<file path="config.mk">
export PLATFORM = asap7
export DESIGN_NAME = regfile_wr_arbiter_flat
export DESIGN_NICKNAME = d
export VERILOG_FILES = /design/src/rtl/regfile_wr_arbiter_if.sv /design/src/rtl/regfile_wr_arbiter.sv /design/src/flat_wrapper.sv
export SDC_FILE = /design/constraint.sdc
export NUM_CORES = 1
export LEC_CHECK = 0
export ABC_AREA = 1
export BUFFER_PORTS_ARGS = -buffer_cell BUFx2_ASAP7_75t_R
export CORE_AREA = 1 1 17 17.2
export CORNER = TC
export CTS_CLUSTER_SIZE = 8
export DETAILED_ROUTE_END_ITERATION = 10
export DIE_AREA = 0 0 18 18.2
export PLACE_DENSITY = 0.76
export SETUP_SLACK_MARGIN = 2.0
export SLEW_MARGIN = 20
export SYNTH_ARGS = -nofsm -noshare
export SYNTH_HDL_FRONTEND = slang
export SYNTH_SLANG_ARGS = --single-unit
</file>
<file path="constraint.sdc">
# times in ps, capacitances in fF
create_clock -name Clk -period 278 [get_ports Clk]
set_clock_uncertainty 10 [all_clocks]
set_input_delay 55.6 -clock Clk [delete_from_list [all_inputs] [get_ports Clk]]
set_output_delay 55.6 -clock Clk [all_outputs]
set_load 1 [all_outputs]
</file>
<file path="src/rtl/regfile_wr_arbiter_if.sv">
// regfile_wr_arbiter_if: primary/secondary write requests and the register-file write port.
interface regfile_wr_arbiter_if;
    logic        P_Wr;
    logic [4:0]  P_RW;
    logic [31:0] P_W;
    logic        S_Valid;
    logic [4:0]  S_RW;
    logic [31:0] S_W;
    logic        S_Ready;
    logic        RegWr;
    logic [4:0]  RW;
    logic [31:0] BusW;
    logic [31:0] Pending;
    logic        Stall;
    logic        Err;
    modport master (
        output P_Wr, P_RW, P_W, S_Valid, S_RW, S_W,
        input  S_Ready, RegWr, RW, BusW, Pending, Stall, Err
    );
    modport slave (
        input  P_Wr, P_RW, P_W, S_Valid, S_RW, S_W,
        output S_Ready, RegWr, RW, BusW, Pending, Stall, Err
    );
endinterface

</file>
<file path="src/rtl/regfile_wr_arbiter.sv">
// regfile_wr_arbiter: shares the register-file write port between a priority
// writeback stage and a queued valid/ready secondary, with hazard/starvation flags.
module regfile_wr_arbiter #(
    parameter int DEPTH     = 2,
    parameter int AGE_LIMIT = 4
) (
    input logic                 Clk,
    input logic                 Rst,
    regfile_wr_arbiter_if.slave bus
);
    localparam int PW = $clog2(DEPTH);
    localparam int CW = PW + 1;

    logic [4:0]    fifo_rw_q [DEPTH];
    logic [4:0]    fifo_rw_d [DEPTH];
    logic [31:0]   fifo_w_q  [DEPTH];
    logic [31:0]   fifo_w_d  [DEPTH];
    logic [PW-1:0] wr_ptr_q, wr_ptr_d, rd_ptr_q, rd_ptr_d, off;
    logic [CW-1:0] count_q, count_d;
    logic [3:0]    age_q, age_d;
    logic          regwr_q, regwr_d, stall_q, stall_d, err_q, err_d;
    logic [4:0]    rw_q, rw_d;
    logic [31:0]   busw_q, busw_d, pending;
    logic          p_go, full, push, pop;

    always_comb begin
        p_go = bus.P_Wr && (bus.P_RW != 5'd0);
        full = count_q == CW'(DEPTH);
        push = bus.S_Valid && !full && (bus.S_RW != 5'd0);
        pop  = !p_go && (count_q != '0);
        pending = '0;
        off = '0;
        // an entry is live when its distance from the head is below the count
        for (int i = 0; i < DEPTH; i++) begin
            off = PW'(i) - rd_ptr_q;
            if (CW'(off) < count_q) pending[fifo_rw_q[i]] = 1'b1;
        end
        fifo_rw_d = fifo_rw_q;
        fifo_w_d  = fifo_w_q;
        if (push) begin
            fifo_rw_d[wr_ptr_q] = bus.S_RW;
            fifo_w_d[wr_ptr_q]  = bus.S_W;
        end
        wr_ptr_d = wr_ptr_q + PW'(push);
        rd_ptr_d = rd_ptr_q + PW'(pop);
        count_d  = count_q + CW'(push) - CW'(pop);
        regwr_d  = p_go || pop;
        rw_d     = p_go ? bus.P_RW : pop ? fifo_rw_q[rd_ptr_q] : rw_q;
        busw_d   = p_go ? bus.P_W : pop ? fifo_w_q[rd_ptr_q] : busw_q;
        age_d    = (pop || count_d == '0) ? 4'd0 : (age_q == 4'd15) ? age_q : age_q + 4'd1;
        stall_d  = age_q >= 4'(AGE_LIMIT);
        err_d    = err_q || (p_go && pending[bus.P_RW]);
    end

    always_ff @(posedge Clk or negedge Rst) begin
        if (!Rst) begin
            for (int i = 0; i < DEPTH; i++) begin
                fifo_rw_q[i] <= '0;
                fifo_w_q[i]  <= '0;
            end
            wr_ptr_q <= '0;
            rd_ptr_q <= '0;
            count_q  <= '0;
            age_q    <= '0;
            regwr_q  <= 1'b0;
            rw_q     <= '0;
            busw_q   <= '0;
            stall_q  <= 1'b0;
            err_q    <= 1'b0;
        end else begin
            fifo_rw_q <= fifo_rw_d;
            fifo_w_q  <= fifo_w_d;
            wr_ptr_q  <= wr_ptr_d;
            rd_ptr_q  <= rd_ptr_d;
            count_q   <= count_d;
            age_q     <= age_d;
            regwr_q   <= regwr_d;
            rw_q      <= rw_d;
            busw_q    <= busw_d;
            stall_q   <= stall_d;
            err_q     <= err_d;
        end
    end

    assign bus.S_Ready = !full;
    assign bus.RegWr   = regwr_q;
    assign bus.RW      = rw_q;
    assign bus.BusW    = busw_q;
    assign bus.Pending = pending;
    assign bus.Stall   = stall_q;
    assign bus.Err     = err_q;
endmodule

</file>
<file path="src/flat_wrapper.sv">
// flat-port wrapper written by rule: the top's interface ports become plain ports
module regfile_wr_arbiter_flat 
#(
    parameter int DEPTH     = 2,
    parameter int AGE_LIMIT = 4
)
  (Clk, Rst, bus_P_Wr, bus_P_RW, bus_P_W, bus_S_Valid, bus_S_RW, bus_S_W, bus_S_Ready, bus_RegWr, bus_RW, bus_BusW, bus_Pending, bus_Stall, bus_Err);
  regfile_wr_arbiter_if bus_i ();
  input logic Clk;
  input logic Rst;
  input wire logic [$bits(bus_i.P_Wr)-1:0] bus_P_Wr;
  input wire logic [$bits(bus_i.P_RW)-1:0] bus_P_RW;
  input wire logic [$bits(bus_i.P_W)-1:0] bus_P_W;
  input wire logic [$bits(bus_i.S_Valid)-1:0] bus_S_Valid;
  input wire logic [$bits(bus_i.S_RW)-1:0] bus_S_RW;
  input wire logic [$bits(bus_i.S_W)-1:0] bus_S_W;
  output wire logic [$bits(bus_i.S_Ready)-1:0] bus_S_Ready;
  output wire logic [$bits(bus_i.RegWr)-1:0] bus_RegWr;
  output wire logic [$bits(bus_i.RW)-1:0] bus_RW;
  output wire logic [$bits(bus_i.BusW)-1:0] bus_BusW;
  output wire logic [$bits(bus_i.Pending)-1:0] bus_Pending;
  output wire logic [$bits(bus_i.Stall)-1:0] bus_Stall;
  output wire logic [$bits(bus_i.Err)-1:0] bus_Err;
  assign bus_i.P_Wr = bus_P_Wr;
  assign bus_i.P_RW = bus_P_RW;
  assign bus_i.P_W = bus_P_W;
  assign bus_i.S_Valid = bus_S_Valid;
  assign bus_i.S_RW = bus_S_RW;
  assign bus_i.S_W = bus_S_W;
  assign bus_S_Ready = bus_i.S_Ready;
  assign bus_RegWr = bus_i.RegWr;
  assign bus_RW = bus_i.RW;
  assign bus_BusW = bus_i.BusW;
  assign bus_Pending = bus_i.Pending;
  assign bus_Stall = bus_i.Stall;
  assign bus_Err = bus_i.Err;
  regfile_wr_arbiter #(.DEPTH(DEPTH), .AGE_LIMIT(AGE_LIMIT)) u_core (.Clk(Clk), .Rst(Rst), .bus(bus_i));
endmodule
</file>
<file path="asap7_excerpts/config.mk">
# From asap7/config.mk (excerpt)
# A value set with ?= is a default, which the design's own settings replace.
export DONT_USE_CELLS          = *x1p*_ASAP7* *xp*_ASAP7*
export DONT_USE_CELLS          += SDF* ICG*
export PLACE_DENSITY ?= 0.60
export MIN_ROUTING_LAYER       ?= M2
export MIN_CLK_ROUTING_LAYER   ?= M4
export MAX_ROUTING_LAYER       ?= M7
</file>
<file path="asap7_excerpts/tech.lef">
# From asap7/lef/asap7_tech_1x_201209.lef (excerpt)
LAYER M1
  TYPE ROUTING ;
  DIRECTION VERTICAL ;
  PITCH 0.036 ;
  WIDTH 0.018 ;
END M1
LAYER M2
  TYPE ROUTING ;
  DIRECTION HORIZONTAL ;
  WIDTH 0.018 ;
  PITCH 0.045 0.036 ;
END M2
LAYER M3
  TYPE ROUTING ;
  DIRECTION VERTICAL ;
  PITCH 0.036 ;
  WIDTH 0.018 ;
END M3
LAYER M4
  TYPE ROUTING ;
  DIRECTION HORIZONTAL ;
  PITCH 0.048 ;
  WIDTH 0.024 ;
END M4
LAYER M5
  TYPE ROUTING ;
  DIRECTION VERTICAL ;
  PITCH 0.048 ;
  WIDTH 0.024 ;
END M5
LAYER M6
  TYPE ROUTING ;
  DIRECTION HORIZONTAL ;
  PITCH 0.064 ;
  WIDTH 0.032 ;
END M6
LAYER M7
  TYPE ROUTING ;
  DIRECTION VERTICAL ;
  PITCH 0.064 ;
  WIDTH 0.032 ;
  TYPE ROUTING ;
  DIRECTION VERTICAL ;
END M7
# From asap7/lef/asap7sc7p5t_28_R_1x_220121a.lef (excerpt)
SITE asap7sc7p5t
  CLASS CORE ;
  SIZE 0.054 BY 0.270 ;
END asap7sc7p5t
</file>
<file path="asap7_excerpts/setRC.tcl">
# From asap7/setRC.tcl (excerpt)
# Resistance in kohm and capacitance in fF, per um of wire. Final timing uses extracted values instead.
set_layer_rc -layer M2 -resistance 4.62311E-02 -capacitance 1.84542E-01
set_layer_rc -layer M3 -resistance 3.63251E-02 -capacitance 1.53955E-01
set_layer_rc -layer M4 -resistance 2.03083E-02 -capacitance 1.89434E-01
set_layer_rc -layer M5 -resistance 1.93005E-02 -capacitance 1.71593E-01
set_layer_rc -layer M6 -resistance 1.18619E-02 -capacitance 1.76146E-01
set_layer_rc -layer M7 -resistance 1.25311E-02 -capacitance 1.47030E-01
set_wire_rc -signal -resistance 3.23151E-02 -capacitance 1.73323E-01
set_wire_rc -clock -resistance 5.13971E-02 -capacitance 1.44549E-01
</file>
<file path="asap7_excerpts/cells.lib">
/* Parts of the Liberty data used for synthesis and timing (excerpt, values as in the source).
   Cells: for some kinds of gate, the type with the most instances after synthesis of the first run.
   It also covers part of the worst setup path after layout of the first run. Delay tables are given
   for some arcs of that path, cut to the rows and columns near its slews and loads. Of an arc's
   conditions, only those that set its delay on the path are kept. The other tables are samples, cut
   to their first index points. Units and nominal conditions, the same in each file, are given once.
   Everything else is left out. */
/* asap7/lib/NLDM/asap7sc7p5t_AO_RVT_TT_nldm_211120.lib.gz */
library (asap7sc7p5t_AO_RVT_TT_nldm_211120) {
  delay_model : table_lookup;
  capacitive_load_unit (1,ff);
  leakage_power_unit : "1pW";
  time_unit : "1ps";
  voltage_unit : "1V";
  nom_temperature : 25;
  nom_voltage : 0.7;
  operating_conditions (PVT_0P7V_25C) {
    process : 1;
    temperature : 25;
    voltage : 0.7;
  }
  lu_table_template (delay_template_7x7_x1) {
    variable_1 : input_net_transition;
    variable_2 : total_output_net_capacitance;
  }
  cell (AO21x1_ASAP7_75t_R) {
    area : 0.08748;
    leakage_power () {
      value : 121.333;
    }
    pin (Y) {
      direction : output;
      function : "(A1 * A2) + (B)";
      timing () {
        related_pin : "B";
        timing_sense : positive_unate;
        timing_type : combinational;
        when : "(!A1 * A2)";
        cell_fall (delay_template_7x7_x1) {
          index_1 ("20, 40, 80");
          index_2 ("0.72, 1.44");
          values ( \
            "24.6174, 27.6486", \
            "28.9417, 32.0751", \
            "35.149, 38.4277" \
          );
        }
      }
    }
    pin (A1) {
      direction : input;
      capacitance : 0.556025;
    }
    pin (A2) {
      direction : input;
      capacitance : 0.57002;
    }
    pin (B) {
      direction : input;
      capacitance : 0.570737;
    }
  }
}
/* asap7/lib/NLDM/asap7sc7p5t_INVBUF_RVT_TT_nldm_220122.lib.gz */
library (asap7sc7p5t_INVBUF_RVT_TT_nldm_211120) {
  lu_table_template (delay_template_7x7_x1) {
    variable_1 : input_net_transition;
    variable_2 : total_output_net_capacitance;
  }
  cell (BUFx3_ASAP7_75t_R) {
    area : 0.08748;
    pin (Y) {
      direction : output;
      function : "A";
      timing () {
        related_pin : "A";
        timing_sense : positive_unate;
        timing_type : combinational;
        cell_rise (delay_template_7x7_x1) {
          index_1 ("20, 40");
          index_2 ("2.88, 5.76");
          values ( \
            "22.7706, 26.961", \
            "28.069, 32.3295" \
          );
        }
      }
    }
    pin (A) {
      direction : input;
      capacitance : 0.62959;
    }
  }
  cell (INVx1_ASAP7_75t_R) {
    area : 0.04374;
    leakage_power () {
      value : 51.1588;
    }
    pin (Y) {
      direction : output;
      function : "!A";
    }
    pin (A) {
      direction : input;
      capacitance : 0.619928;
    }
  }
}
/* asap7/lib/NLDM/asap7sc7p5t_OA_RVT_TT_nldm_211120.lib.gz */
library (asap7sc7p5t_OA_RVT_TT_nldm_211120) {
  lu_table_template (delay_template_7x7_x1) {
    variable_1 : input_net_transition;
    variable_2 : total_output_net_capacitance;
  }
  cell (OAI21x1_ASAP7_75t_R) {
    area : 0.11664;
    pin (Y) {
      direction : output;
      function : "(!A1 * !A2) + (!B)";
      timing () {
        related_pin : "B";
        timing_sense : negative_unate;
        timing_type : combinational;
        when : "(!A1 * A2)";
        cell_fall (delay_template_7x7_x1) {
          index_1 ("10, 20, 40");
          index_2 ("2.88, 5.76");
          values ( \
            "16.1018, 24.424", \
            "19.373, 27.5656", \
            "25.0625, 34.3845" \
          );
        }
      }
    }
    pin (A1) {
      direction : input;
      capacitance : 1.1124;
    }
    pin (A2) {
      direction : input;
      capacitance : 0.952497;
    }
    pin (B) {
      direction : input;
      capacitance : 1.25069;
    }
  }
}
/* asap7/lib/NLDM/asap7sc7p5t_SEQ_RVT_TT_nldm_220123.lib */
library (asap7sc7p5t_SEQ_RVT_TT_nldm_220123) {
  lu_table_template (delay_template_7x7) {
    variable_1 : input_net_transition;
    variable_2 : total_output_net_capacitance;
  }
  power_lut_template (passive_power_template_7x1) {
    variable_1 : input_transition_time;
  }
  cell (DFFASRHQNx1_ASAP7_75t_R) {
    area : 0.37908;
    leakage_power () {
      value : 288.555;
    }
    pin (QN) {
      direction : output;
      function : "IQN";
      timing () {
        related_pin : "CLK";
        timing_sense : non_unate;
        timing_type : rising_edge;
        cell_rise (delay_template_7x7) {
          index_1 ("10, 20");
          index_2 ("0.72, 1.44, 2.88");
          values ( \
            "53.0107, 58.1956, 66.7304", \
            "56.3661, 61.5683, 70.0939" \
          );
        }
      }
    }
    pin (CLK) {
      direction : input;
      capacitance : 0.462899;
      internal_power () {
        when : "(!D * !RESETN * !SETN * !QN)";
        rise_power (passive_power_template_7x1) {
          index_1 ("5, 10, 20");
          values ( \
            "0.267014, 0.264108, 0.259228" \
          );
        }
      }
    }
    pin (D) {
      direction : input;
      capacitance : 0.561679;
    }
    pin (RESETN) {
      direction : input;
      capacitance : 0.73979;
    }
    pin (SETN) {
      direction : input;
      capacitance : 1.07945;
    }
    ff (IQN,IQNN) {
      clear : "!SETN";
      clocked_on : "CLK";
      next_state : "!D";
      preset : "!RESETN";
    }
  }
}
/* asap7/lib/NLDM/asap7sc7p5t_SIMPLE_RVT_TT_nldm_211120.lib.gz */
library (asap7sc7p5t_SIMPLE_RVT_TT_nldm_211120) {
  lu_table_template (delay_template_7x7_x1) {
    variable_1 : input_net_transition;
    variable_2 : total_output_net_capacitance;
  }
  cell (NAND2x2_ASAP7_75t_R) {
    area : 0.1458;
    pin (Y) {
      direction : output;
      function : "(!A) + (!B)";
      timing () {
        related_pin : "B";
        timing_sense : negative_unate;
        timing_type : combinational;
        cell_rise (delay_template_7x7_x1) {
          index_1 ("10, 20");
          index_2 ("1.44, 2.88, 5.76");
          values ( \
            "10.295, 13.3457, 19.2224", \
            "13.4508, 16.9193, 22.8014" \
          );
        }
      }
    }
    pin (A) {
      direction : input;
      capacitance : 1.92205;
    }
    pin (B) {
      direction : input;
      capacitance : 2.03952;
    }
  }
  cell (NOR2x1_ASAP7_75t_R) {
    area : 0.08748;
    leakage_power () {
      value : 82.0628;
    }
    pin (Y) {
      direction : output;
      function : "(!A * !B)";
    }
    pin (A) {
      direction : input;
      capacitance : 1.00136;
    }
    pin (B) {
      direction : input;
      capacitance : 1.01718;
    }
  }
  cell (NOR2x2_ASAP7_75t_R) {
    area : 0.1458;
    pin (Y) {
      direction : output;
      function : "(!A * !B)";
      timing () {
        related_pin : "A";
        timing_sense : negative_unate;
        timing_type : combinational;
        cell_fall (delay_template_7x7_x1) {
          index_1 ("20, 40");
          index_2 ("1.44, 2.88, 5.76");
          values ( \
            "13.5865, 16.426, 21.2654", \
            "18.053, 21.9103, 27.9938" \
          );
        }
      }
    }
    pin (A) {
      direction : input;
      capacitance : 1.93079;
    }
    pin (B) {
      direction : input;
      capacitance : 2.05083;
    }
  }
}
</file>
# Word-level counts from Yosys, hierarchy flattened
# Cells that the tools add are included.
# word_totals
output_inout_bits,73
word_cells,81
reg_bits,122
in_bits,78
# op_classes
mux,26
addsub,7
bitwise_logic,3
n_reduce_logical,18
order_cmp,11
eq_ne,3
# op_table
op,count
$mux 32,8
$bwmux 64,1
$demux 32 s1,1
$or 32x32->32,1
$mux 5,6
$lt 5x6->1 const B,3
$bwmux 10,1
$demux 1 s5,2
$ge 5x1->1 const B,2
$reduce_bool 5->1,2
$logic_and 1x1->1,8
$mux 4,2
$bmux 1 s5,1
$demux 5 s1,1
$add 4x1->4 const B,1
$eq 4x4->1 const B,1
$ge 2x2->1 const B,2
$ge 4x3->1 const B,1
$lt 1x2->1,2
$not 1->2,2
$reduce_bool 2->1,2
$logic_or 1x1->1,3
$mux 1,3
$add 1x1->1,2
8 further kinds,10

# Logic depth before layout (Yosys ltp)
# Gate-level depths: netlist of the first run.
# depth
depth_word,11
mapped_depth,11
ltp_nobuf,10

# Worst setup path after synthesis of the first run
# Ideal clock, no wire load.
# synth_timing
path_type,reg-to-reg
startpoint,register u_core.count_q[1]
endpoint,register u_core.fifo_w_q[10] (netlist name)
slack_ps,-34.9
setup_time_ps,18.8
t_arrival_ps,284.1
period_less_slack_ps,312.9
stages_incl_launch_ff,12
required_time_ps,249.2
n_path_buf,3
path_cell_list,DFFASRHQNx1 > INVx2 > NAND2x2 > AND2x2 > OA21x2 > BUFx6f > INVx2 > OR2x2 > BUFx6f > BUFx3 > NAND2x1 > OA21x2
# synth_via
elab_chain_cells,4
# synth_rtl
element,line_no,rtl
"start, declared",regfile_wr_arbiter.sv:19,"logic [CW-1:0] count_q, count_d;"
"start signal, assigned",regfile_wr_arbiter.sv:75,count_q <= count_d;
$eq 2x2->1,regfile_wr_arbiter.sv:28,full = count_q == CW'(DEPTH);
$logic_not 1->1,--,
named net bus_S_Ready,flat_wrapper.sv:17,output wire logic [$bits(bus_i.S_Ready)-1:0] bus_S_Ready;
$logic_and 1x1->1 (2 in series),regfile_wr_arbiter.sv:29,push = bus.S_Valid && !full && (bus.S_RW != 5'd0);
"end signal, assigned",regfile_wr_arbiter.sv:72,fifo_w_q <= fifo_w_d;
"end, declared",regfile_wr_arbiter.sv:16,logic [31:0] fifo_w_q [DEPTH];
# The timed path passes the listed nets, and every way through them passes these cells.
# A chain may end at the register's enable or synchronous reset.

# Final worst setup path of the first run
# layout_timing
startpoint,register u_core.count_q[1]
endpoint,output bus_Pending[4]
# layout_via
elab_chain_cells,4
elab_cells_between_ends,5
cone_classes,order compare (2); mux (2); bitwise (1)
# layout_rtl
element,line_no,rtl
$lt 1x2->1,regfile_wr_arbiter.sv:36,if (CW'(off) < count_q) pending[fifo_rw_q[i]] = 1'b1;
$mux 32,regfile_wr_arbiter.sv:36,
$or 32x32->32 (no source line),--,
$mux 32 (*),regfile_wr_arbiter.sv:36,
"end, declared",flat_wrapper.sv:21,output wire logic [$bits(bus_i.Pending)-1:0] bus_Pending;
# Mark *: on every way between the ends. The rest lies on a longest branch, timed or not.

# Use of the excerpt's cells after synthesis of the first run
# synth_cell_usage
cell,count,area_um2
NOR2x1,129,11.285
DFFASRHQNx1,122,46.248
AO21x1,121,10.585
INVx1,109,4.768
OAI21x1,44,5.132
BUFx3,3,0.262
NOR2x2,2,0.292
NAND2x2,1,0.146
other types (19),276,27.294
total,807,106.011

# Cell delays on the worst setup path of the routed design of the first run
# With extracted wires. A load is pins plus wire; the timer also models wire resistance, so a delay can differ from the table's value at that load.
# layout_path_start
path_type,reg-to-output
launch_clock_arrival_ps,82.4
# layout_path_arcs
cell,arc,edges,wire_delay_in_ps,input_slew_ps,output_load_fF,arc_delay_ps,t_out_ps
DFFASRHQNx1,CLK->QN,rise->rise,0.0,14.1,1.47,59.7,142.1
BUFx3,A->Y,rise->rise,0.1,26.5,3.30,25.0,167.2
OAI21x1,B->Y,rise->fall,0.3,14.5,4.29,21.4,189.0
BUFx3,A->Y,fall->fall,0.4,35.8,2.44,28.4,217.8
NAND2x2,B->Y,fall->rise,0.3,11.3,2.53,12.9,231.0
BUFx12f,A->Y,rise->rise,0.2,18.4,17.89,23.0,254.3
NOR2x2,A->Y,rise->fall,5.0,25.7,1.39,14.7,274.1
AO21x1,B->Y,fall->fall,0.1,20.1,1.01,25.8,300.0
BUFx3,A->Y,fall->fall,0.1,12.9,1.27,19.1,319.2
# layout_path_end
t_arrival_ps,319.3
required_time_ps,212.4
slack_ps,-106.9

==> flow_summary.toml, run 1 <==
[global_routing]
overflow = 0
grt_pass1_vias = 8576
grt_pass1_wl_mm = 4.34
grt_use_total_pct = 10.4
grt_max_degree = 58

[cts]
cts-root-buf = "BUFx4"
cts.sinks = 122
htree_levels = 4
clk_path_buf_depth = 2
cts_inserted_buffers = 17
clk_latency_ps = 82
clkTransAtPathRegs_ps = 14
cts_tree = "done"

[setup_path]
crit_buf_inv = 4
ff2ff_path_depth = 13
critical_path.top_delay_family = "buffers and inverters"
regToRegSetupSlack_ps = -63
path_cells = "BUFx3, OAI21x1, BUFx3, NAND2x2, BUFx12f, NOR2x2, AO21x1, BUFx3"
crit_path_frequent_cell = "BUFx3"
worstSetupPathType = "reg -> out"
critPathMaxFanout = 8
worstPathRequired_ps = 212
cp-start-kind = "flip-flop"
cpMaxStageDelayCell = "DFFASRHQNx1"
worst_setup_path_end_kind = "primary output"
critPathMaxStageDelay_ps = 60
worstReg2RegEnd = "u_core.bus.Err"
reg2reg_from = "u_core.rd_ptr_q"
critical_path_arrival_ps = 319

[synthesis]
synth_area_sq_um = 106
synth_comb_area_leader = "compound AO/OA/AOI/OAI gates"
synth_simple_gate_area_share_pct = 22.2
synth-seq-cells = 122
synth_compound_area_share_pct = 25.7
async_flop_share_pct = 100
synth_top_cell_area_share_pct = 43.6
synth_adder_area_share_pct = 0
synth_area_leaders = "DFFASRHQNx1, NOR2x1, AO21x1"
ys_warn_count = 1
yosysMostFrequentCell = "NOR2x1"
seq_area_frac_synth_pct = 43.6
synth_ff_type = "DFFASRHQNx1"
synthCells = 807
synth_xor_area_share_pct = 0.454
yosysTopAreaCell = "DFFASRHQNx1"
synthTopCellsByCount = "NOR2x1, DFFASRHQNx1, AO21x1"
avgSynthCellArea_sq_um = 0.131
ys_types = 27

[min_path]
holdPathEnd = "u_core.bus.BusW[10]"
min_path_cells = 3
hold_start = "bus_P_W[10]"
min_path_type = "in -> reg"

[run_status]
violations = "negative setup slack"
status = "finished, violations left"

[placed_design]
placedCellCount = 1221
dp_slack_ps = -38.3
io_buffers = 150
routabilityCongestion = 0.592
place_area_sq_um = 130
dp_hpwl_mm = 1.84

[timing]
post-route-period-util_pct = 138
grt_setup_unrepaired = "true"
fmaxAchievable_mhz = 2600
setup_viol = 123
finalHoldViolCount = 0
fin_crit_ps = 385
maxSlewViolCount = 0
setup-tns-final_ps = -4935
tightestPinTransition_ps = 134
layout_setup_ws_ps = -107
slew_headroom_pct = 58.0
hold_ws_ps = 3.24

[die]
num_io_pins = 151
fp.dieW_um = 18
die-area_sq_um = 328
floorplan.initialDensity_pct = 41.8
die_h_um = 18.2
rows = 59
core_area_sq_um = 254

[finish]
final_cell_count_no_fill = 1394
drive_above_1_share_pct = 44.1
nNetsFinal = 1341
diodes = 0
finish.utilization_pct = 61.4
syn_to_final_growth_pct = 47.1
seq_area_sq_um = 46.2
design_area_sq_um = 156
fillers = 1226
multi_input_area_sq_um = 56.4

[power]
p_total_mw = 3.54
ir_worst_vdd_uv = 8250
p_leak_nw = 131
power.density_nw_per_um2 = 22700

[detailed_routing]
drtIter0Drc = 244
vias = 9047
routedWlPerCell_um = 2.03
drtPass1Iterations = 4
remaining_drc_errors = 0
via_per_inst = 6.49
drtAntennaViolNets = 0
totalWireLength_mm = 2.83

[job]
cap_violations = 0
-- repair_timing --
item,4_1_cts,5_1_grt
pin swaps,29,21
resized for setup,178,24
setup endpoints to repair,146,150
gates cloned,14,2
endpoints found under the hold margin,88,35
setup buffers,46,18
hold buffers,41,23
-- cells by family after synthesis --
family,Yosys count
DFF,122
AOI/OAI and AO/OA,259
xor gates and xnor gates,3
other,1
and+or+nand+nor,266
buffers and inverters,156
-- sequential cells by signal (all words and copies together), names as in the netlist --
signal,flops
u_core.wr_ptr_q,1
u_core.rd_ptr_q,1
u_core.bus.BusW,32
u_core.count_q,2
u_core.bus.RegWr,1
u_core.fifo_w_q,64
u_core.bus.RW,5
u_core.age_q,4
u_core.fifo_rw_q,10
u_core.bus.Err,1
u_core.bus.Stall,1
-- worst register-to-register path: cells and delay by family (launching register included) --
family          cells  stage delay, ps
buf+inv             4              86
flops               1              72
compound gates      5              91
simple gates        4              61
-- worst max-delay path by stage --
stage | from | to | slack [ps] | depth (start not counted)
6_report | u_core.count_q[1] | bus_Pending[4] | -107 | 8
3_5_place_dp | u_core.count_q[0] | u_core.bus.Err | -38 | 9
5_1_grt | u_core.count_q[1] | bus_Pending[6] | -116 | 8
4_1_cts | u_core.count_q[1] | bus_Pending[6] | -101 | 8
2_1_floorplan | u_core.count_q[1] | u_core.fifo_w_q[10] | -26 | 11
3_3_place_gp | u_core.count_q[0] | u_core.bus.Err | -36 | 9
-- cell type report --
| type | count | share of cell area (%) |
|---|---|---|
| clock buffer | 24 | 2.81 |
| clock inverter | 8 | 0.449 |
| inverter | 112 | 3.23 |
| multi-input combinational | 529 | 36.2 |
| sequential | 122 | 29.7 |
| tap | 118 | 2.21 |
| tie | 122 | 3.42 |
| timing repair buffer | 359 | 22.1 |
-- power breakdown --
group          internal [mW]  switching [mW]
Combinational          0.983           0.992
Sequential             0.856           0.150
Clock                  0.332           0.224
-- cell usage in the layout, fill, tap and decap left out, drive strengths merged --
| master | n |
|---|---|
| BUF | 383 |
| NOR2 | 131 |
| DFFASRHQN | 122 |
| TIEHI | 122 |
| AO21 | 121 |
| INV | 120 |
| NAND2 | 51 |
| OAI21 | 44 |
| OA21 | 35 |
| AND2 | 35 |
| AND3 | 32 |
| AO221 | 28 |
| AOI21 | 20 |
| OR3 | 14 |
| AO22 | 9 |
| OR2 | 3 |
| XOR2 | 2 |
| XNOR2 | 1 |
| NAND3 | 1 |
| AOI211 | 1 |
| OAI22 | 1 |
-- metal layers --
layer | vias up | GRT usage (%) | wire (um)
M5 | 0 | 2.79 | 99
M7 | - | 0 | 0
M2 | 4830 | 23.0 | 971
M4 | 115 | 2.86 | 327
M6 | 0 | 0 | 0
M3 | 663 | 22.1 | 1430
M1 | 3439 | - | -
No activity file was read; power rests on OpenSTA's default activity.
==> run 2, diff against run 1 <==
--- a/config.mk
+++ b/config.mk
@@ -7,12 +7,12 @@
 export LEC_CHECK = 0
 export ABC_AREA = 1
 export BUFFER_PORTS_ARGS = -buffer_cell BUFx2_ASAP7_75t_R
-export CORE_AREA = 1 1 17 17.2
+export CORE_AREA = 1 1 22.2 22.4
 export CORNER = TC
 export CTS_CLUSTER_SIZE = 8
 export DETAILED_ROUTE_END_ITERATION = 10
-export DIE_AREA = 0 0 18 18.2
-export PLACE_DENSITY = 0.76
+export DIE_AREA = 0 0 23.2 23.4
+export PLACE_DENSITY = 0.54
 export SETUP_SLACK_MARGIN = 2.0
 export SLEW_MARGIN = 20
 export SYNTH_ARGS = -nofsm -noshare
==> run 2 against run 1 <==
The flow still finishes with violations (negative setup slack). Combinational power about the same. Flip-flop and latch count unchanged. Clock power increased by 0.9%. Maximum frequency increased by 3.5%. Worst hold slack improved by 5.1 ps. Sequential share of layout area decreased by 0.64 points. Non-clock buffer count increased by 34. Cell area increased by 2.2%. Critical path type unchanged. Critical endpoint is now bus_Pending[23].
==> flow_summary.toml, run 2 (synthesized netlist as in run 1, its figures left out) <==
[power]
ir_worst_vdd_uv = 6020
p_sw_share_pct = 39.6
pwr-share-seq_pct = 28.2
clockPowerShare_pct = 15.8
p_leak_nw = 131
p_sw_mw = 1.41
power_frac_comb_pct = 56.0
internal_power_mw = 2.15
power.density_nw_per_um2 = 22300

[timing]
fmaxAchievable_mhz = 2690
tightestPinTransition_ps = 157
layout_setup_ws_ps = -93.9
hold_ws_ps = 8.32
maxSlewViolCount = 0
fin_crit_ps = 372
grt_setup_unrepaired = "true"
setup-tns-final_ps = -6890
setup_viol = 152
finalHoldViolCount = 0
slew_headroom_pct = 51.0
post-route-period-util_pct = 134

[placed_design]
io_buffers = 150
dp_slack_ps = -44.1
dp_hpwl_mm = 2.12
routabilityCongestion = 0.561

[die]
floorplan.initialDensity_pct = 23.8
rows = 78
fp.dieW_um = 23.2
die_h_um = 23.4
num_io_pins = 151
core_area_sq_um = 446
die-area_sq_um = 543

[detailed_routing]
vias = 9293
totalWireLength_mm = 3.17
remaining_drc_errors = 0
drtIter0Drc = 221
drtAntennaViolNets = 0
via_per_inst = 6.34
routedWlPerCell_um = 2.16
drtPass1Iterations = 4

[cts]
clk_path_buf_depth = 2
clk_latency_ps = 86
htree_levels = 4
clkTransAtPathRegs_ps = 16
cts_tree = "done"
cts_inserted_buffers = 17
cts.sinks = 122
cts-root-buf = "BUFx4"

[finish]
syn_to_final_growth_pct = 50.3
drive_above_1_share_pct = 45.4
fillers = 2164
diodes = 0
final_common_cell = "BUFx2"
nNetsFinal = 1375
most-common-layout-cells = "BUFx2, DFFASRHQNx1, TIEHIx1, AO21x1, BUFx3"
top_register = "u_core.fifo_w_q"
largest_reg_flops = 64

[global_routing]
overflow = 0
grt_pass1_vias = 8804
grt_pass1_wl_mm = 4.86
grt_max_degree = 41
grt_use_total_pct = 7.19

[setup_path]
worstReg2RegEnd = "u_core.age_q[0]"
crit_path_frequent_cell = "BUFx3"
regToRegSetupSlack_ps = -58
critPathMaxFanout = 8
worstPathRequired_ps = 212
reg2reg_from = "u_core.count_q[0]"
cpMaxStageDelayCell = "DFFASRHQNx1"
critPathMaxStageDelay_ps = 61
critical_path_arrival_ps = 306
worstSetupPathType = "reg -> out"
ff2ff_path_depth = 12
crit_buf_inv = 4
path_cells = "BUFx3, OAI21x1, BUFx6f, NAND2x2, BUFx12f, NOR2x2, AO21x1, BUFx3"
cp-start-kind = "flip-flop"
critical_path.top_delay_family = "buffers and inverters"
worst_setup_path_end_kind = "primary output"

[job]
cap_violations = 0

[min_path]
holdPathEnd = "u_core.bus.Err"
min_path_cells = 5
hold_start = "bus_P_RW[4]"
min_path_type = "in -> reg"

[run_status]
status = "finished, violations left"
violations = "negative setup slack"
-- run 2: tightest hold or removal path, cell delays in order --
cell	delay (ps)
BUFx2	15
BUFx3	17
NOR2x1	12
OAI21x1	9
NAND3x1	9
-- run 2: worst max-delay path by stage --
| stage | endpoint | slack [ps] | depth (start not counted) | from |
|---|---|---|---|---|
| finish | bus_Pending[23] | -94 | 8 | u_core.count_q[1] |
| detailed placement | bus_Pending[23] | -44 | 6 | u_core.count_q[1] |
| global placement | bus_Pending[23] | -42 | 6 | u_core.count_q[1] |
| CTS | bus_Pending[8] | -96 | 7 | u_core.count_q[1] |
| global route | bus_Pending[2] | -109 | 8 | u_core.count_q[1] |
| floorplan | u_core.fifo_w_q[10] | -26 | 11 | u_core.count_q[1] |
-- run 2: layout make-up --
cell class                 count  area, sq um  area share (%)
clock buffer                  19         3.65            2.29
clock inverter                13         1.78            1.12
inverter                     112         5.13            3.22
multi-input combinational    529         55.9            35.1
sequential                   122         46.2            29.0
tap                          156         4.55            2.85
tie                          122         5.34            3.35
timing repair buffer         393         36.7            23.0
-- run 2: metal layers --
layer / wire length (um) / track usage [%]
M7: 0 / 0
M5: 115 / 2.37
M2: 1260 / 16.4
M4: 252 / 1.93
M6: 0 / 0
M3: 1550 / 14.4
-- run 2: power by group through the flow --
| stage | clock [mW] | sequential (mW) | combinational (mW) |
|---|---|---|---|
| final | 0.560 | 1.00 | 1.99 |
| after floorplan | 0 | 0.998 | 1.18 |
| after global routing | 0.590 | 1.02 | 2.09 |
| after CTS | 0.570 | 1.01 | 1.97 |
| after detailed placement | 0 | 0.999 | 1.61 |
| after global placement | 0 | 0.995 | 1.60 |
-- run 2: what timing repair did --
| action | 4_1_cts | 5_1_grt |
|---|---|---|
| resized for setup | 169 | 24 |
| pin swaps | 37 | 70 |
| endpoints found under the hold margin | 126 | 2 |
| setup buffers | 48 | 21 |
| hold buffers | 99 | 2 |
| endpoints found under the setup margin | 135 | 138 |
| gates cloned | 14 | 0 |
-- run 2: metrics by stage --
step                      std cells  power, mW  utilization, %  instance area (sq um)
final                          1466       3.55            35.7                    159
after global routing           1466       3.70            35.7                    159
after CTS                      1459       3.54            35.5                    158
after detailed placement       1266       2.60            29.6                    132
after global placement         1266       2.60            29.6                    132
after floorplan                 928       2.18               -                    113
==> run 3, diff against run 2 <==
--- a/config.mk
+++ b/config.mk
@@ -7,12 +7,12 @@
 export LEC_CHECK = 0
 export ABC_AREA = 1
 export BUFFER_PORTS_ARGS = -buffer_cell BUFx2_ASAP7_75t_R
-export CORE_AREA = 1 1 22.2 22.4
+export CORE_AREA = 1.5 1.5 15.9 16.1
 export CORNER = TC
 export CTS_CLUSTER_SIZE = 8
 export DETAILED_ROUTE_END_ITERATION = 10
-export DIE_AREA = 0 0 23.2 23.4
-export PLACE_DENSITY = 0.54
+export DIE_AREA = 0 0 17.4 17.6
+export PLACE_DENSITY = 0.89
 export SETUP_SLACK_MARGIN = 2.0
 export SLEW_MARGIN = 20
 export SYNTH_ARGS = -nofsm -noshare
==> run 3 against run 2 <==
The run still ends with negative setup slack unresolved. Global-route usage increased by 4.4 points. Maximum frequency decreased by 4.6%. Via count increased by 3.9%. Cell area decreased by 3.5%. Clock-buffer cell count increased by 5. First-iteration DRC count increased by 32%. Die area decreased by 44%. Clock power about the same. Utilization increased by 39 points. Flip-flop and latch count unchanged. Largest power group unchanged. Highest routed layer is now M7.
==> flow_summary.toml, run 3 (synthesized netlist as in run 1, its figures left out) <==
[setup_path]
cp-start-kind = "flip-flop"
critical_path_arrival_ps = 324
critPathMaxFanout = 5
worstSetupPathType = "reg -> out"
worst_setup_path_end_kind = "primary output"
reg2reg_from = "u_core.rd_ptr_q"
worstReg2RegEnd = "u_core.bus.Err"
regToRegSetupSlack_ps = -53
worstPathRequired_ps = 212
ff2ff_path_depth = 12

[min_path]
min_path_cells = 3
hold_start = "bus_P_W[10]"
min_path_type = "in -> reg"
holdPathEnd = "u_core.bus.BusW[10]"

[finish]
nNetsFinal = 1325
final_cell_count_no_fill = 1366
largest_reg_flops = 64
syn_to_final_growth_pct = 45.0
top_register = "u_core.fifo_w_q"
design_area_sq_um = 154
finish.utilization_pct = 74.8
multi_input_area_sq_um = 55.7
most-common-layout-cells = "BUFx2, DFFASRHQNx1, TIEHIx1, AO21x1, NOR2x1"
diodes = 0
seq_area_sq_um = 46.2
drive_above_1_share_pct = 42.1
final_common_cell = "BUFx2"
fillers = 805

[power]
p_leak_nw = 128
power.density_nw_per_um2 = 23400
ir_worst_vdd_uv = 8050

[cts]
clk_latency_ps = 84
cts_inserted_buffers = 17
cts.sinks = 122
cts_tree = "done"
cts-root-buf = "BUFx4"
clkTransAtPathRegs_ps = 15
clk_path_buf_depth = 2
htree_levels = 4

[die]
num_io_pins = 151
core_area_sq_um = 206
floorplan.initialDensity_pct = 51.6
die-area_sq_um = 306
fp.dieW_um = 17.4
rows = 53
die_h_um = 17.6

[timing]
fmaxAchievable_mhz = 2560
maxSlewViolCount = 0
grt_setup_unrepaired = "true"
fin_crit_ps = 390
post-route-period-util_pct = 140
layout_setup_ws_ps = -112
tightestPinTransition_ps = 137
setup_viol = 148
slew_headroom_pct = 57.2
finalHoldViolCount = 0
setup-tns-final_ps = -5505

[detailed_routing]
drtAntennaViolNets = 0
drtPass1Iterations = 5
drtIter0Drc = 291
vias = 9656
totalWireLength_mm = 3.25
routedWlPerCell_um = 2.38
via_per_inst = 7.07
remaining_drc_errors = 0

[global_routing]
grt_pass1_vias = 8695
overflow = 0
grt_use_total_pct = 11.6
grt_pass1_wl_mm = 4.54
grt_max_degree = 52

[placed_design]
placedCellCount = 1211
routabilityCongestion = 0.622
place_area_sq_um = 130
io_buffers = 150
dp_hpwl_mm = 1.90

[job]
cap_violations = 0

[run_status]
status = "finished, violations left"
violations = "negative setup slack"
[run 3: changes by cell type in the layout (fill, tap and decap cells not counted), moves of 3 or more]
cell | before | now
BUFx2 | 218 | 183
NOR2x1 | 102 | 107
NOR2x2 | 29 | 24
BUFx6f | 32 | 40
AO22x2 | 8 | 1
BUFx3 | 119 | 101
BUFx12f | 20 | 15
BUFx4f | 5 | 2
INVx6 | 4 | 1
AO22x1 | 1 | 8
[run 3: critical path: stages (launching register included)]
cell         delay (ps)
DFFASRHQNx1          62
BUFx3                26
OAI21x1              21
BUFx6f               27
NAND2x2              15
BUFx6f               24
NOR2x2               16
AO21x1               25
BUFx3                18
[run 3: area by class of cell]
class	instances	area share [%]
Tap cell	106	2.01
Sequential cell	122	30.1
Timing Repair Buffer	342	21.6
Tie cell	122	3.47
Clock inverter	8	0.455
Multi-Input combinational cell	530	36.2
Clock buffer	24	2.85
Inverter	112	3.30
[run 3: how the worst max path moves through the flow]
stage | slack [ps] | start | endpoint
finish | -112 | u_core.count_q[1] | bus_Pending[3]
global route | -124 | u_core.count_q[1] | bus_Pending[30]
CTS | -107 | u_core.count_q[1] | bus_Pending[30]
detailed placement | -39 | u_core.count_q[0] | u_core.bus.Err
global placement | -35 | u_core.count_q[0] | u_core.bus.Err
floorplan | -26 | u_core.count_q[1] | u_core.fifo_w_q[10]
[run 3: what timing repair did]
| item | in CTS | in global routing |
|---|---|---|
| resized for setup | 121 | 66 |
| setup buffers | 33 | 21 |
| cloned | 13 | 5 |
| pin swaps | 38 | 35 |
| hold buffers | 39 | 19 |
| endpoints found under the setup margin | 146 | 150 |
| endpoints found under the hold margin | 96 | 22 |
[run 3: report_power, final]
group | switching [mW] | internal (mW) | total [mW] | leakage, nW
clock network | 0.230 | 0.332 | 0.562 | 7.21
logic | 1.02 | 0.994 | 2.02 | 99.0
registers | 0.162 | 0.856 | 1.02 | 21.5
[run 3: through the flow]
| step | setup WS [ps] | hold slack [ps] | power, mW |
|---|---|---|---|
| floorplan | -26.4 | 24.4 | 2.18 |
| finish | -112 | 2.52 | 3.60 |
| CTS | -107 | 0.216 | 3.43 |
| global placement | -35.3 | 42.8 | 2.55 |
| global route | -124 | -0.269 | 3.69 |
| detailed placement | -38.5 | 43.2 | 2.57 |
[run 3: routing by layer]
metal / vias up / global-route usage [%] / routed length (um)
M1: 3408 / - / -
M2: 5063 / 25.0 / 947
M3: 1025 / 24.4 / 1660
M4: 156 / 3.63 / 485
M5: 2 / 3.43 / 144
M6: 2 / 0 / 6
M7: - / 0 / 4
